--- config.mk ---
export PLATFORM = asap7
export DESIGN_NAME = rv_decode_issue
export DESIGN_NICKNAME = d
export VERILOG_FILES = /design/src/rtl/rv_decode_issue.sv
export SDC_FILE = /design/constraint.sdc
export NUM_CORES = 1
export LEC_CHECK = 0
export BUFFER_PORTS_ARGS = -buffer_cell BUFx4_ASAP7_75t_R
export CAP_MARGIN = 20
export CORE_MARGIN = 1
export CORE_UTILIZATION = 50
export CORNER = TC
export CTS_CLUSTER_SIZE = 8
export DETAILED_ROUTE_END_ITERATION = 8
export MAX_ROUTING_LAYER = M5
export PLACE_DENSITY = 0.89
export SLEW_MARGIN = 20
export SYNTH_ARGS = -nofsm -noshare
export SYNTH_HDL_FRONTEND = slang
export SYNTH_SLANG_ARGS = --single-unit
export TNS_END_PERCENT = 100
--- constraint.sdc ---
# times in ps, capacitances in fF
create_clock -name clk -period 440 [get_ports clk]
set_clock_uncertainty 5 [all_clocks]
set_input_delay 22 -clock clk [delete_from_list [all_inputs] [get_ports clk]]
set_output_delay 22 -clock clk [all_outputs]
set_load 0.5 [all_outputs]
--- src/rtl/rv_decode_issue.sv ---
// Decode/issue stage for the RV32I integer computational subset (OP, OP-IMM, LUI, AUIPC).
// Reads operands with writeback bypass and holds one decoded bundle for the ALU.
module rv_decode_issue #(
  parameter int unsigned XLEN = 32
) (
  input  logic            clk,
  input  logic            rst_n,
  input  logic            in_valid,
  output logic            in_ready,
  input  logic [31:0]     in_instr,
  input  logic [XLEN-1:0] in_pc,
  output logic [4:0]      rs1_addr,
  output logic [4:0]      rs2_addr,
  input  logic [XLEN-1:0] rs1_data,
  input  logic [XLEN-1:0] rs2_data,
  input  logic            wb_we,
  input  logic [4:0]      wb_rd,
  input  logic [XLEN-1:0] wb_data,
  output logic            out_valid,
  input  logic            out_ready,
  output logic [XLEN-1:0] out_op1,
  output logic [XLEN-1:0] out_op2,
  output logic [2:0]      out_opcode,
  output logic [4:0]      out_rd,
  output logic            out_we,
  output logic            out_illegal
);

  localparam int unsigned REGW = 5;
  localparam int unsigned OPCW = 3;
  localparam int unsigned IMMW = 12;

  localparam logic [6:0]      MAJ_OP     = 7'b0110011;
  localparam logic [6:0]      MAJ_OP_IMM = 7'b0010011;
  localparam logic [6:0]      MAJ_LUI    = 7'b0110111;
  localparam logic [6:0]      MAJ_AUIPC  = 7'b0010111;
  localparam logic [6:0]      F7_BASE    = 7'b0000000;
  localparam logic [6:0]      F7_ALT     = 7'b0100000;
  localparam logic [OPCW-1:0] ALU_ADD    = OPCW'(0);
  localparam logic [OPCW-1:0] ALU_SLL    = OPCW'(1);
  localparam logic [OPCW-1:0] ALU_SRX    = OPCW'(5);

  logic [6:0]      w_major;
  logic [6:0]      w_funct7;
  logic [OPCW-1:0] w_funct3;
  logic [REGW-1:0] w_rd;
  logic [XLEN-1:0] w_rs1;
  logic [XLEN-1:0] w_rs2;
  logic [XLEN-1:0] w_imm_i;
  logic [XLEN-1:0] w_imm_u;
  logic [XLEN-1:0] w_op1;
  logic [XLEN-1:0] w_op2;
  logic [OPCW-1:0] w_opcode;
  logic            w_illegal;
  logic            w_we;
  logic            w_accept;

  logic            r_valid;
  logic [XLEN-1:0] r_op1;
  logic [XLEN-1:0] r_op2;
  logic [OPCW-1:0] r_opcode;
  logic [REGW-1:0] r_rd;
  logic            r_we;
  logic            r_illegal;

  // x0 reads as zero; otherwise a same-cycle writeback overrides the register file
  function automatic logic [XLEN-1:0] f_read(input logic [REGW-1:0] addr,
                                             input logic [XLEN-1:0] rf_data,
                                             input logic            bp_we,
                                             input logic [REGW-1:0] bp_rd,
                                             input logic [XLEN-1:0] bp_data);
    if (addr == '0)
      return '0;
    else if (bp_we && (bp_rd == addr))
      return bp_data;
    else
      return rf_data;
  endfunction

  assign rs1_addr = in_instr[19:15];
  assign rs2_addr = in_instr[24:20];
  assign w_major  = in_instr[6:0];
  assign w_funct7 = in_instr[31:25];
  assign w_funct3 = in_instr[14:12];
  assign w_rd     = in_instr[11:7];
  assign w_rs1    = f_read(rs1_addr, rs1_data, wb_we, wb_rd, wb_data);
  assign w_rs2    = f_read(rs2_addr, rs2_data, wb_we, wb_rd, wb_data);
  assign w_imm_i  = {{(XLEN-IMMW){in_instr[31]}}, in_instr[31:20]};
  assign w_imm_u  = XLEN'({in_instr[31:12], 12'h000});

  assign in_ready = !r_valid || out_ready;
  assign w_accept = in_valid && in_ready;

  // Operand/opcode selection; an illegal instruction collapses to a zeroed ADD
  always_comb begin
    w_op1     = '0;
    w_op2     = '0;
    w_opcode  = ALU_ADD;
    w_illegal = 1'b0;
    unique case (w_major)
      MAJ_OP: begin
        w_op1    = w_rs1;
        w_op2    = w_rs2;
        w_opcode = w_funct3;
        if (w_funct7 == F7_ALT && w_funct3 == ALU_ADD)
          w_op2 = '0 - w_rs2;
        else if (w_funct7 != F7_BASE)
          w_illegal = 1'b1;
      end
      MAJ_OP_IMM: begin
        w_op1    = w_rs1;
        w_op2    = w_imm_i;
        w_opcode = w_funct3;
        if ((w_funct3 == ALU_SLL || w_funct3 == ALU_SRX) && w_funct7 != F7_BASE)
          w_illegal = 1'b1;
      end
      MAJ_LUI: begin
        w_op2 = w_imm_u;
      end
      MAJ_AUIPC: begin
        w_op1 = in_pc;
        w_op2 = w_imm_u;
      end
      default: w_illegal = 1'b1;
    endcase
    if (w_illegal) begin
      w_op1    = '0;
      w_op2    = '0;
      w_opcode = ALU_ADD;
    end
  end

  assign w_we = !w_illegal && (w_rd != '0);

  // Single-entry output register: load on accept, drop valid on drain
  always_ff @(posedge clk or negedge rst_n) begin
    if (!rst_n) begin
      r_valid   <= 1'b0;
      r_op1     <= '0;
      r_op2     <= '0;
      r_opcode  <= '0;
      r_rd      <= '0;
      r_we      <= 1'b0;
      r_illegal <= 1'b0;
    end else if (w_accept) begin
      r_valid   <= 1'b1;
      r_op1     <= w_op1;
      r_op2     <= w_op2;
      r_opcode  <= w_opcode;
      r_rd      <= w_rd;
      r_we      <= w_we;
      r_illegal <= w_illegal;
    end else if (out_ready) begin
      r_valid   <= 1'b0;
    end
  end

  assign out_valid   = r_valid;
  assign out_op1     = r_op1;
  assign out_op2     = r_op2;
  assign out_opcode  = r_opcode;
  assign out_rd      = r_rd;
  assign out_we      = r_we;
  assign out_illegal = r_illegal;

endmodule

--- asap7_excerpts/config.mk ---
# Excerpt of asap7/config.mk
# The design's config.mk overrides what is set with ?=.
export DONT_USE_CELLS          = *x1p*_ASAP7* *xp*_ASAP7*
export DONT_USE_CELLS          += SDF* ICG*
export PLACE_DENSITY ?= 0.60
export MIN_ROUTING_LAYER       ?= M2
export MIN_CLK_ROUTING_LAYER   ?= M4
export MAX_ROUTING_LAYER       ?= M7
--- asap7_excerpts/tech.lef ---
# Excerpt of asap7/lef/asap7_tech_1x_201209.lef
LAYER M1
  TYPE ROUTING ;
  DIRECTION VERTICAL ;
  PITCH 0.036 ;
  WIDTH 0.018 ;
END M1
LAYER M2
  TYPE ROUTING ;
  DIRECTION HORIZONTAL ;
  WIDTH 0.018 ;
  PITCH 0.045 0.036 ;
END M2
LAYER M3
  TYPE ROUTING ;
  DIRECTION VERTICAL ;
  PITCH 0.036 ;
  WIDTH 0.018 ;
END M3
LAYER M4
  TYPE ROUTING ;
  DIRECTION HORIZONTAL ;
  PITCH 0.048 ;
  WIDTH 0.024 ;
END M4
LAYER M5
  TYPE ROUTING ;
  DIRECTION VERTICAL ;
  PITCH 0.048 ;
  WIDTH 0.024 ;
END M5
LAYER M6
  TYPE ROUTING ;
  DIRECTION HORIZONTAL ;
  PITCH 0.064 ;
  WIDTH 0.032 ;
END M6
LAYER M7
  TYPE ROUTING ;
  DIRECTION VERTICAL ;
  PITCH 0.064 ;
  WIDTH 0.032 ;
  TYPE ROUTING ;
  DIRECTION VERTICAL ;
END M7
# Excerpt of asap7/lef/asap7sc7p5t_28_R_1x_220121a.lef
SITE asap7sc7p5t
  CLASS CORE ;
  SIZE 0.054 BY 0.270 ;
END asap7sc7p5t
--- asap7_excerpts/setRC.tcl ---
# Excerpt of asap7/setRC.tcl
# Resistance in kohm and capacitance in fF, per um of wire. Final timing uses extracted values instead.
set_layer_rc -layer M2 -resistance 4.62311E-02 -capacitance 1.84542E-01
set_layer_rc -layer M3 -resistance 3.63251E-02 -capacitance 1.53955E-01
set_layer_rc -layer M4 -resistance 2.03083E-02 -capacitance 1.89434E-01
set_layer_rc -layer M5 -resistance 1.93005E-02 -capacitance 1.71593E-01
set_layer_rc -layer M6 -resistance 1.18619E-02 -capacitance 1.76146E-01
set_layer_rc -layer M7 -resistance 1.25311E-02 -capacitance 1.47030E-01
set_wire_rc -signal -resistance 3.23151E-02 -capacitance 1.73323E-01
set_wire_rc -clock -resistance 5.13971E-02 -capacitance 1.44549E-01
--- asap7_excerpts/cells.lib ---
/* Excerpt of the cell library that the flow read, with its values unchanged. It holds, for a
   selection of cell families, the type with the most instances after synthesis of run 1. Some cells
   of the worst setup path after layout of run 1 are included. Delay tables are given for some arcs
   of that path. Of an arc's conditions, only those that set its delay on the path are kept. All
   files have the units and conditions of the first. Other cells, attributes and tables are omitted.
   */
/* asap7/lib/NLDM/asap7sc7p5t_AO_RVT_TT_nldm_211120.lib.gz */
library (asap7sc7p5t_AO_RVT_TT_nldm_211120) {
  delay_model : table_lookup;
  capacitive_load_unit (1,ff);
  leakage_power_unit : "1pW";
  time_unit : "1ps";
  voltage_unit : "1V";
  input_threshold_pct_fall : 50;
  input_threshold_pct_rise : 50;
  nom_temperature : 25;
  nom_voltage : 0.7;
  output_threshold_pct_fall : 50;
  output_threshold_pct_rise : 50;
  slew_lower_threshold_pct_fall : 10;
  slew_lower_threshold_pct_rise : 10;
  slew_upper_threshold_pct_fall : 90;
  slew_upper_threshold_pct_rise : 90;
  operating_conditions (PVT_0P7V_25C) {
    process : 1;
    temperature : 25;
    voltage : 0.7;
  }
  lu_table_template (delay_template_7x7_x1) {
    variable_1 : input_net_transition;
    variable_2 : total_output_net_capacitance;
  }
  cell (AO21x1_ASAP7_75t_R) {
    area : 0.08748;
    leakage_power () {
      value : 121.333;
    }
    pin (Y) {
      direction : output;
      function : "(A1 * A2) + (B)";
    }
    pin (A1) {
      direction : input;
      capacitance : 0.556025;
    }
    pin (A2) {
      direction : input;
      capacitance : 0.57002;
    }
    pin (B) {
      direction : input;
      capacitance : 0.570737;
    }
  }
  cell (AOI221x1_ASAP7_75t_R) {
    area : 0.20412;
    pin (Y) {
      direction : output;
      function : "(!A1 * !B1 * !C) + (!A1 * !B2 * !C) + (!A2 * !B1 * !C) + (!A2 * !B2 * !C)";
      timing () {
        related_pin : "C";
        timing_sense : negative_unate;
        timing_type : combinational;
        when : "(A1 * !A2 * B1 * !B2)";
        cell_fall (delay_template_7x7_x1) {
          index_1 ("5, 10, 20, 40, 80, 160, 320");
          index_2 ("0.72, 1.44, 2.88, 5.76, 11.52, 23.04, 46.08");
          values ( \
            "10.0843, 13.8616, 21.1885, 35.474, 63.5277, 119.494, 231.369", \
            "11.7023, 15.6095, 22.888, 37.2235, 65.2128, 121.203, 233.099", \
            "15.0035, 18.9365, 26.2954, 40.6007, 68.7772, 124.693, 236.468", \
            "19.8569, 25.0892, 33.3513, 47.5374, 75.7644, 131.77, 243.426", \
            "26.7446, 33.8096, 44.9848, 62.0081, 90.3277, 146.04, 256.929", \
            "36.8691, 45.8891, 60.9719, 83.9675, 118.439, 175.481, 286.707", \
            "51.3041, 63.4693, 83.0374, 114.255, 161.469, 231.773, 344.936" \
          );
        }
      }
    }
    pin (A1) {
      direction : input;
      capacitance : 0.882277;
    }
    pin (A2) {
      direction : input;
      capacitance : 0.835462;
    }
    pin (B1) {
      direction : input;
      capacitance : 0.88196;
    }
    pin (B2) {
      direction : input;
      capacitance : 0.841105;
    }
    pin (C) {
      direction : input;
      capacitance : 0.869254;
    }
  }
}
/* asap7/lib/NLDM/asap7sc7p5t_INVBUF_RVT_TT_nldm_220122.lib.gz */
library (asap7sc7p5t_INVBUF_RVT_TT_nldm_211120) {
  lu_table_template (delay_template_7x7_x1) {
    variable_1 : input_net_transition;
    variable_2 : total_output_net_capacitance;
  }
  cell (BUFx2_ASAP7_75t_R) {
    area : 0.0729;
    leakage_power () {
      value : 136.426;
    }
    pin (Y) {
      direction : output;
      function : "A";
    }
    pin (A) {
      direction : input;
      capacitance : 0.534279;
    }
  }
  cell (BUFx4_ASAP7_75t_R) {
    area : 0.10206;
    pin (Y) {
      direction : output;
      function : "A";
      timing () {
        related_pin : "A";
        timing_sense : positive_unate;
        timing_type : combinational;
        cell_fall (delay_template_7x7_x1) {
          index_1 ("5, 10, 20, 40, 80, 160, 320");
          index_2 ("2.88, 5.76, 11.52, 23.04, 46.08, 92.16, 184.32");
          values ( \
            "26.2343, 29.8807, 35.8191, 46.0612, 65.2762, 102.994, 178.149", \
            "27.8941, 31.5193, 37.4587, 47.7371, 66.9636, 104.715, 179.896", \
            "31.4725, 35.1102, 41.0524, 51.3385, 70.5737, 108.308, 183.491", \
            "38.9116, 42.5448, 48.4766, 58.6905, 77.8623, 115.406, 190.55", \
            "50.9699, 54.8296, 60.9802, 71.3553, 90.5755, 128.231, 203.381", \
            "67.451, 71.7564, 78.3801, 89.2315, 108.58, 146.122, 221.033", \
            "89.6679, 94.5543, 101.947, 113.531, 133.21, 170.792, 245.969" \
          );
        }
      }
    }
    pin (A) {
      direction : input;
      capacitance : 0.538751;
    }
  }
  cell (INVx1_ASAP7_75t_R) {
    area : 0.04374;
    leakage_power () {
      value : 51.1588;
    }
    pin (Y) {
      direction : output;
      function : "!A";
    }
    pin (A) {
      direction : input;
      capacitance : 0.619928;
    }
  }
}
/* asap7/lib/NLDM/asap7sc7p5t_OA_RVT_TT_nldm_211120.lib.gz */
library (asap7sc7p5t_OA_RVT_TT_nldm_211120) {
  lu_table_template (delay_template_7x7_x1) {
    variable_1 : input_net_transition;
    variable_2 : total_output_net_capacitance;
  }
  cell (OA21x2_ASAP7_75t_R) {
    area : 0.10206;
    pin (Y) {
      direction : output;
      function : "(A1 * B) + (A2 * B)";
      timing () {
        related_pin : "A1";
        timing_sense : positive_unate;
        timing_type : combinational;
        cell_fall (delay_template_7x7_x1) {
          index_1 ("5, 10, 20, 40, 80, 160, 320");
          index_2 ("1.44, 2.88, 5.76, 11.52, 23.04, 46.08, 92.16");
          values ( \
            "23.8591, 27.3456, 33.0815, 43.1277, 62.1637, 99.7438, 174.61", \
            "25.1168, 28.5936, 34.3381, 44.4101, 63.4601, 101.034, 175.903", \
            "27.6404, 31.1131, 36.8611, 46.9376, 66.0017, 103.549, 178.44", \
            "32.2388, 35.7356, 41.5246, 51.5884, 70.4543, 108.009, 182.874", \
            "39.1001, 42.8197, 48.804, 59.0562, 78.017, 115.582, 190.418", \
            "49.133, 53.105, 59.41, 69.9982, 89.3092, 126.96, 201.885", \
            "63.2581, 67.6833, 74.4906, 85.5832, 104.962, 142.539, 217.486" \
          );
        }
      }
    }
    pin (A1) {
      direction : input;
      capacitance : 0.554684;
    }
    pin (A2) {
      direction : input;
      capacitance : 0.584891;
    }
    pin (B) {
      direction : input;
      capacitance : 0.572654;
    }
  }
}
/* asap7/lib/NLDM/asap7sc7p5t_SEQ_RVT_TT_nldm_220123.lib */
library (asap7sc7p5t_SEQ_RVT_TT_nldm_220123) {
  cell (DFFASRHQNx1_ASAP7_75t_R) {
    area : 0.37908;
    leakage_power () {
      value : 288.555;
    }
    pin (QN) {
      direction : output;
      function : "IQN";
    }
    pin (CLK) {
      direction : input;
      capacitance : 0.462899;
    }
    pin (D) {
      direction : input;
      capacitance : 0.561679;
    }
    pin (RESETN) {
      direction : input;
      capacitance : 0.73979;
    }
    pin (SETN) {
      direction : input;
      capacitance : 1.07945;
    }
    ff (IQN,IQNN) {
      clear : "!SETN";
      clocked_on : "CLK";
      next_state : "!D";
      preset : "!RESETN";
    }
  }
}
### Cells and area after synthesis of run 1, for the excerpt's cell types

Instances and area:

| cell | count | total area (um^2) |
|---|---|---|
| AO21x1 | 94 | 8.223 |
| INVx1 | 87 | 3.805 |
| DFFASRHQNx1 | 75 | 28.431 |
| BUFx2 | 71 | 5.176 |
| OA21x2 | 31 | 3.164 |
| AOI221x1 | 1 | 0.204 |
| other types (32) | 418 | 46.423 |
| all cells | 777 | 95.426 |

### Slew, load and delay along the final worst setup path of run 1

Extracted parasitics: loads include the wires, and delays are computed at the effective capacitance, not at the whole load.

| start of the path | value |
|---|---|
| path type | input-to-reg |
| input arrival | 22.0 ps |

Arc by arc:

| cell | arc | transitions | input wire delay (ps) | input transition (ps) | output load (fF) | arc delay (ps) |
|---|---|---|---|---|---|---|
| BUFx4 | A to Y | fall to fall | 0.0 | 0.1 | 1.23 | 22.5 |
| INVx2 | A to Y | fall to rise | 0.1 | 10.3 | 3.17 | 11.8 |
| AO21x1 | A1 to Y | rise to rise | 0.3 | 16.6 | 1.80 | 24.0 |
| AOI221x1 | C to Y | rise to fall | 0.2 | 20.5 | 1.33 | 18.4 |
| BUFx6f | A to Y | fall to fall | 0.1 | 30.2 | 6.54 | 26.6 |
| BUFx6f | A to Y | fall to fall | 1.3 | 14.1 | 20.84 | 25.6 |
| AO21x1 | A1 to Y | fall to fall | 9.6 | 43.6 | 0.44 | 29.4 |
| OA211x2 | B to Y | fall to fall | 0.0 | 8.9 | 2.99 | 40.6 |
| OR5x1 | B to Y | fall to fall | 0.2 | 21.6 | 4.32 | 61.2 |
| OA21x2 | A1 to Y | fall to fall | 0.8 | 43.6 | 1.12 | 32.1 |
| XOR2x2 | B to Y | fall to rise | 0.1 | 10.8 | 0.73 | 32.7 |
| AO221x1 | B2 to Y | rise to rise | 0.1 | 9.7 | 0.47 | 22.6 |
| AO22x1 | B2 to Y | rise to rise | 0.0 | 13.3 | 0.80 | 23.4 |

| at the end point | value |
|---|---|
| data arrival time | 405.8 ps |
| required time | 480.5 ps |
| setup slack | 74.8 ps |

==> out/metrics.cfg, run 1 <==
[status]
outcome=finished, final reports clean

[detailed_routing]
drtIter0Drc=265
wl_per_cell_microns=2.447
routed_via_density=7.699
totalWireLength_mm=2.995
ant_nets=0
drt-pass1-iter-count=4
drc=0
num_vias=9424

[min_path]
holdCritPathClass=input port to flop

[timing]
hold_viol=0
worst_slew_pin_slew_ps=182.9
relSlewSlack_pct=42.83
finalSetupViolCount=0
period_minus_slack_ps=365.2
rsz0062_at_grt=false
drv_slew=0
postLayoutSetupSlackWorst_ps=74.77
fin_crit_sh_pct=83.01
tns_ps=0
fmax_ghz=2.738

[cells_and_area]
layout.nets=1289
num_antenna_cells=0
syn2layout_area_growth_pct=35.98
layout-drive-gt1-share_pct=46.26

[floorplanning]
num_rows=50
dieArea_sq_um=250.1
core_area_sq_um=185.9
ios=256
initial_core_util_pct=51.33
die_h_microns=15.81
die_w_microns=15.81

[logic_synthesis]
synth_common_cells=AO21x1, INVx1, DFFASRHQNx1
post-synth-top-area-cell=DFFASRHQNx1
syn_area_sq_um=95.43
ys_types=38
synthFlopType=DFFASRHQNx1
synthCells=777
yosysSeqAreaShare_pct=29.79
synth_area_leaders=DFFASRHQNx1, AO21x1, AO22x1
synth_top_area_share_pct=29.79
async_flop_share_pct=100.0
yosysMostFrequentCell=AO21x1
avgSynthCellArea_sq_um=0.1228
synth-warning-count=1
ys_ff_latch=75

[worst_setup_path]
path_cells=BUFx4 > INVx2 > AO21x1 > AOI221x1 > BUFx6f > BUFx6f > AO21x1 > OA211x2 > OR5x1 > OA21x2 > XOR2x2 > AO221x1 > AO22x1
worst_setup_path_start_kind=input port
cp_slowest_cell=OR5x1
crit_required_ps=481
cp-end-kind=flop
path_buf_inv=4
path_class=input port to flop
cp_max_fo=31
worstPathArrival_ps=406
crit_family=compound AO/OA/AOI/OAI gates
cp_slowest_stage_delay_ps=61

[clock_tree]
cts_tree=done
path_clk_slew_ps=25
clockBufferDepth=2
numCtsBuffers=9
htree_levels=3
postCtsSetupBuffers=0
insertion_delay_ps=65
cts_root_buf=BUFx4
cts_sinks=75

[placement]
portBuffers=255
hpwlAfterDp_mm=2.309
place_congestion=0.6928
place_ws_ps=15.79

[grt]
grt_pass1_vias=8738
grt_max_degree=76
track_usage_pct=18.72
grt_pass1_wl_mm=4.541
grt_overflow=0

[power_and_ir_drop]
power.density_nw_per_um2=3133
ir_drop_mv=1.846
p_leak_nw=118.0
power_mw=0.4066

[job]
maxCapViolCount=0

-- path summary, 6_finish.rpt --
kind	start	end	slack (ps)	cells after the start
max	wb_rd[2]	out_op2[19]	75	13
max reg2reg	out_valid	out_op2[31]	113	6
min	in_pc[12]	out_op1[12]	3	3
max in group asynchronous	rst_n	out_op1[7]	371	3
min in group asynchronous	rst_n	out_op2[15]	15	3
min reg2reg	out_op2[30]	out_op2[30]	55	1
-- per-layer routing --
layer | vias up | global-route usage [%] | wire length [microns]
M7 | - | - | 0
M2 | 4859 | 32.46 | 951
M4 | 147 | 6.233 | 519
M1 | 3435 | - | -
M3 | 983 | 27.21 | 1361
M5 | 0 | 4.808 | 163
M6 | 0 | - | 0
-- sequential cells by signal, summed over array words and instances (netlist names) --
name	flops
out_op2	32
out_illegal	1
out_valid	1
out_we	1
out_opcode	3
out_rd	5
out_op1	32
-- cells by family after synthesis --
logic type	share of synthesized area, %
compound gates	31.78
buf+inv	10.36
simple gates	22.40
xor+xnor	5.623
flops	29.79
other cells	0.04584
-- layout make-up --
| class | instances | area [sq um] |
|---|---|---|
| Clock inverter | 5 | 0.4228 |
| Tap cell | 100 | 2.916 |
| Multi-Input combinational cell | 536 | 57.07 |
| Fill cell | 984 | 56.13 |
| Timing Repair Buffer | 333 | 32.43 |
| Sequential cell | 75 | 28.43 |
| Clock buffer | 11 | 1.298 |
| Tie cell | 75 | 3.281 |
| Inverter | 89 | 3.922 |
-- where the power goes --
group | internal, mW | switching, mW | total, mW
Clock | 0.0593 | 0.0788 | 0.138
Sequential | 0.116 | 0.000724 | 0.116
Combinational | 0.0845 | 0.0675 | 0.152
-- through the flow --
step	hold slack [ps]	cell area, sq um	cells	utilization [%]
after CTS	0.2543	129.5	1221	69.69
after detailed placement	52.26	124.2	1155	66.80
after global routing	0.1400	129.8	1224	69.80
after global placement	52.38	124.2	1155	66.80
after floorplan	-4.163	98.66	851	-
final	3.102	129.8	1224	69.80
-- tightest hold or removal path, cell delays in order --
cell and delay (ps):
BUFx4 21, AO32x1 26, AO22x1 20
-- cells in the final DEF (no fill, tap or decap), types with 3 or more instances in the layout --
master,n
NAND2x1,25
DFFASRHQNx1,75
AND2x2,53
INVx3,3
OR5x1,8
BUFx6f,6
AO222x2,12
NOR2x1,8
AO32x1,39
OR4x1,21
XOR2x2,10
XNOR2x2,18
XNOR2x1,4
OA21x2,31
BUFx4,264
AO22x1,51
BUFx2,53
BUFx3,19
OA211x2,23
OR3x1,37
AO221x1,11
TIEHIx1,75
AND3x1,46
AND4x1,10
AO21x1,94
OR2x2,19
INVx1,87
-- what timing repair did --
item,4_1_cts,5_1_grt
gates resized for setup,0,0
endpoints found under the hold margin,121,6
hold buffers,50,3
endpoints found under the setup margin,0,0
(Power assumes the default switching activity.)
==> inputs of run 2 (changes only) <==
==> constraint.sdc (replaced) <==
# times in ps, capacitances in fF
create_clock -name clk -period 340 [get_ports clk]
set_clock_uncertainty 5 [all_clocks]
set_input_delay 17 -clock clk [delete_from_list [all_inputs] [get_ports clk]]
set_output_delay 17 -clock clk [all_outputs]
set_load 0.5 [all_outputs]
==> out/metrics.cfg, run 2 (synthesized netlist as in run 1, its figures left out) <==
[cells_and_area]
regArea_sq_um=28.43
multi_input_area_sq_um=57.26
syn2layout_area_growth_pct=44.40
layout-drive-gt1-share_pct=50.25
fill_cells=890
layout.nets=1373
mostFrequentLayoutCells=BUFx4, AO21x1, INVx1
final_common_cell=BUFx4
final_core_util_pct=74.13
fin_area_sq_um=137.8
num_antenna_cells=0

[status]
violations=setup timing
outcome=finished with violations

[placement]
dpl_cell_area_sq_um=130.1
hpwlAfterDp_mm=2.381
portBuffers=255
place_congestion=0.7373

[detailed_routing]
dr_wl_m4_microns=540
m3_length_mm=1.454
wl_per_cell_microns=2.381
drc=0
drtIter0Drc=353
ant_nets=0
totalWireLength_mm=3.115
num_vias=9972
routed_via_density=7.624
m2_length_microns=964
drt-pass1-iter-count=4

[timing]
period_minus_slack_ps=342.8
postLayoutSetupSlackWorst_ps=-2.846
fmax_ghz=2.917
fin_crit_sh_pct=100.8
relSlewSlack_pct=47.43
drv_slew=0
finalSetupViolCount=3
worst_slew_pin_slew_ps=168.2
hold_viol=0
tns_ps=-4.371

[clock_tree]
clockBufferDepth=2
cts_sinks=75
insertion_delay_ps=64
path_clk_slew_ps=25
cts_tree=done
numCtsBuffers=9
cts_root_buf=BUFx4
htree_levels=3

[worst_setup_path]
worstPathArrival_ps=384
worst_setup_path_start_kind=input port
cp_slowest_cell=OR5x1
cp_slowest_stage_delay_ps=48
cp-end-kind=flop
crit_required_ps=381
path_cells=BUFx4 > INVx2 > AO21x1 > AO221x1 > BUFx3 > OR5x1 > OA211x2 > OR3x1 > OR4x1 > AO21x1 > XNOR2x2 > AO221x1
path_class=input port to flop
cp_max_fo=6

[power_and_ir_drop]
ir_drop_mv=1.575
power.density_nw_per_um2=3971
p_leak_nw=131.5

[grt]
grt_max_degree=57
grt_pass1_vias=9031
grt_pass1_wl_mm=4.694
grt_overflow=0
track_usage_pct=19.27

[floorplanning]
core_area_sq_um=185.9
die_h_microns=15.81
num_rows=50
ios=256
die_w_microns=15.81
dieArea_sq_um=250.1
initial_core_util_pct=51.33

[job]
maxCapViolCount=0

[min_path]
holdCritPathClass=input port to flop

==> run 2: changes by cell type in the layout (fill, tap and decap cells not counted), sizes merged <==
| cell | previous run | this run |
|---|---|---|
| BUF | 344 | 428 |
==> run 2: final cells by class <==
| class | instances | area share (%) |
|---|---|---|
| inverter | 89 | 2.878 |
| clock inverter | 5 | 0.3068 |
| tie | 75 | 2.381 |
| tap | 100 | 2.116 |
| clock buffer | 11 | 0.9417 |
| timing repair buffer | 417 | 29.19 |
| sequential | 75 | 20.63 |
| multi-input combinational | 536 | 41.55 |
==> run 2: where the power goes <==
group / total, mW / switching, mW / internal, mW
combinational: 0.219 / 0.0934 / 0.125
sequential: 0.150 / 0.000947 / 0.150
clock: 0.178 / 0.101 / 0.0767
==> run 2: through the flow <==
stage	hold slack (ps)	std cells	power, mW	worst slack [ps]
floorplan	-9.163	851	0.2534	-51.64
global placement	47.80	1219	0.3533	-63.91
detailed placement	48.87	1219	0.3549	-66.58
CTS	0.4236	1299	0.5396	1.793
global route	0.7796	1308	0.5629	-3.525
finish	4.463	1308	0.5472	-2.846
==> run 2: critical path: cells and delay by family <==
| family | cells | cell delay, ps |
|---|---|---|
| buffers and inverters | 3 | 56 |
| xor gates and xnor gates | 1 | 29 |
| and+or+nand+nor | 3 | 125 |
| AOI/OAI and AO/OA | 5 | 155 |
==> run 2: path summary, 6_finish.rpt <==
| path | end | start | cells past startpoint | slack, ps |
|---|---|---|---|---|
| worst max-delay path | out_op2[31] | wb_we | 12 | -3 |
| worst max register to register | out_op2[31] | out_valid | 6 | 33 |
| min in group asynchronous | out_op2[30] | rst_n | 4 | 11 |
| worst min register to register | out_op2[30] | out_op2[30] | 1 | 53 |
| max in group asynchronous | out_rd[1] | rst_n | 5 | 217 |
| worst min-delay path | out_rd[2] | in_instr[9] | 4 | 4 |
==> run 2: per-layer routing <==
metal	global-route usage, %	share of wire, %	vias to the layer above
M7	-	0	-
M6	-	0	0
M5	4.461	5.0	0
M4	6.360	17	165
M3	28.94	47	1078
M2	32.80	31	5127
M1	-	-	3602
==> run 2: what timing repair did <==
| action | 4_1_cts | 5_1_grt |
|---|---|---|
| hold buffers | 64 | 1 |
| gates resized for setup | 0 | 12 |
| endpoints found under the setup margin | 0 | 4 |
| endpoints found under the hold margin | 127 | 1 |
| setup buffers | 0 | 7 |
==> inputs of run 3 (changes only) <==
--- a/config.mk
+++ b/config.mk
@@ -7,11 +7,11 @@
 export LEC_CHECK = 0
 export BUFFER_PORTS_ARGS = -buffer_cell BUFx4_ASAP7_75t_R
 export CAP_MARGIN = 20
-export CORE_MARGIN = 1
 export CORE_UTILIZATION = 50
 export CORNER = TC
 export CTS_CLUSTER_SIZE = 8
 export DETAILED_ROUTE_END_ITERATION = 8
+export HOLD_SLACK_MARGIN = 15.0
 export MAX_ROUTING_LAYER = M5
 export PLACE_DENSITY = 0.89
 export SLEW_MARGIN = 20
==> out/metrics.cfg, run 3 (synthesized netlist as in run 1, its figures left out) <==
[floorplanning]
die_w_microns=15.81
dieArea_sq_um=250.1
ios=256
num_rows=50
initial_core_util_pct=51.33
core_area_sq_um=185.9
die_h_microns=15.81

[grt]
track_usage_pct=20.16
grt_pass1_vias=9528
grt_overflow=0
grt_pass1_wl_mm=4.913
grt_max_degree=76

[placement]
portBuffers=255
place_ws_ps=-66.58
dpl_cell_area_sq_um=130.1
place_congestion=0.7373
hpwlAfterDp_mm=2.381

[cells_and_area]
layout.nets=1458
mostFrequentLayoutCells=BUFx4, BUFx2, AO21x1
final_core_util_pct=77.47
final_common_cell=BUFx4
num_antenna_cells=0
layout-drive-gt1-share_pct=53.52
fin_area_sq_um=144.0
syn2layout_area_growth_pct=50.91
fill_cells=852

[power_and_ir_drop]
pwr-share-comb_pct=41.3
power.density_nw_per_um2=3880
switching_share_pct=35.60
clkPwrFrac_pct=31.8
power_mw=0.5588
power_switching_mw=0.1989
pwr-share-seq_pct=26.9
ir_drop_mv=1.643
intPower_mw=0.3597
p_leak_nw=139.3

[clock_tree]
insertion_delay_ps=64
numCtsBuffers=9
cts_sinks=75
path_clk_slew_ps=24
htree_levels=3
cts_root_buf=BUFx4
cts_tree=done
clockBufferDepth=2

[detailed_routing]
drc=0
m3_length_mm=1.554
ant_nets=0
totalWireLength_mm=3.283
m2_length_microns=992
drt-pass1-iter-count=4
routed_via_density=7.502
num_vias=10450
drtIter0Drc=377
dr_wl_m4_microns=581
wl_per_cell_microns=2.357

[status]
violations=setup timing
outcome=finished with violations

[timing]
worst_slew_pin_slew_ps=131.7
period_minus_slack_ps=346.7
postLayoutSetupSlackWorst_ps=-6.665
relSlewSlack_pct=58.84
hold_viol=0
fmax_ghz=2.885
finalSetupViolCount=2
fin_crit_sh_pct=102.0
holdWs_ps=16.99
drv_slew=0

[worst_setup_path]
cp-end-kind=flop
cp_slowest_cell=OR5x1
crit_required_ps=381
regToRegSetupSlack_ps=29
path_buf_inv=3
worstPathArrival_ps=388
path_class=input port to flop
crit_family=compound AO/OA/AOI/OAI gates
cp_max_fo=7
cp_slowest_stage_delay_ps=49
ff2ff_path_depth=7
rr_startpoint=out_valid
timing.rr.end=out_op2[7]
path_cells=BUFx4 > INVx2 > AO21x1 > AO221x1 > BUFx3 > OR5x1 > OA211x2 > OR3x1 > OR4x1 > AO21x1 > XNOR2x2 > AO221x1
worst_setup_path_start_kind=input port

[min_path]
hold_path_end=out_op2[17]
worstHoldPathCells=4
holdCritPathClass=input port to flop
min_from=in_instr[17]

[job]
maxCapViolCount=0

## run 3: cell types whose count changed in the layout (fill, tap and decap cells not counted), sizes merged
cell  previous run  this run
BUF            428       513
## run 3: tightest hold or removal path, cell delays in order
cell     delay [ps]
BUFx2            15
BUFx4            26
AO221x1          25
AO22x1           19
## run 3: metal layers
layer	track usage [%]	share of wire, %
M2	33.91	30
M4	6.472	18
M5	4.213	4.7
M3	31.10	47
M6	-	0
M7	-	0
## run 3: worst max-delay path by stage
stage                            start          end  slack (ps)  cells past startpoint
after global placement    in_instr[21]  out_op2[31]         -64                     12
final                            wb_we  out_op2[31]          -7                     12
after global routing             wb_we  out_op2[31]          -9                     12
after CTS                 in_instr[21]  out_op2[31]           2                     12
after detailed placement  in_instr[21]  out_op2[31]         -67                     12
after floorplan           in_instr[21]  out_op2[19]         -52                     12
## run 3: power by group through the flow
| stage | registers (mW) | logic (mW) | clock network (mW) |
|---|---|---|---|
| after global routing | 0.151 | 0.238 | 0.186 |
| after global placement | 0.155 | 0.198 | 0 |
| after CTS | 0.151 | 0.223 | 0.177 |
| after floorplan | 0.155 | 0.0980 | 0 |
| final | 0.150 | 0.231 | 0.178 |
| after detailed placement | 0.155 | 0.199 | 0 |
## run 3: final cells by class
class	instances	area, sq um	share of cell area [%]
clock buffer	11	1.298	0.9011
clock inverter	5	0.4228	0.2936
inverter	89	3.966	2.754
multi-input combinational	536	57.26	39.76
sequential	75	28.43	19.74
tap	100	2.916	2.025
tie	75	3.281	2.278
timing repair buffer	502	46.44	32.25
## run 3: what timing repair did
action	4_1_cts	5_1_grt
endpoints found under the hold margin	140	2
hold buffers	149	2
setup endpoints to repair	0	3
setup buffers	0	6
## run 3: stage by stage
| stage | std cells | TNS, ps |
|---|---|---|
| 2_1_floorplan | 851 | -706.6 |
| 3_3_place_gp | 1219 | -1358 |
| 3_5_place_dp | 1219 | -1418 |
| 4_1_cts | 1384 | 0 |
| 5_1_grt | 1393 | -12.79 |
| 6_report | 1393 | -10.21 |
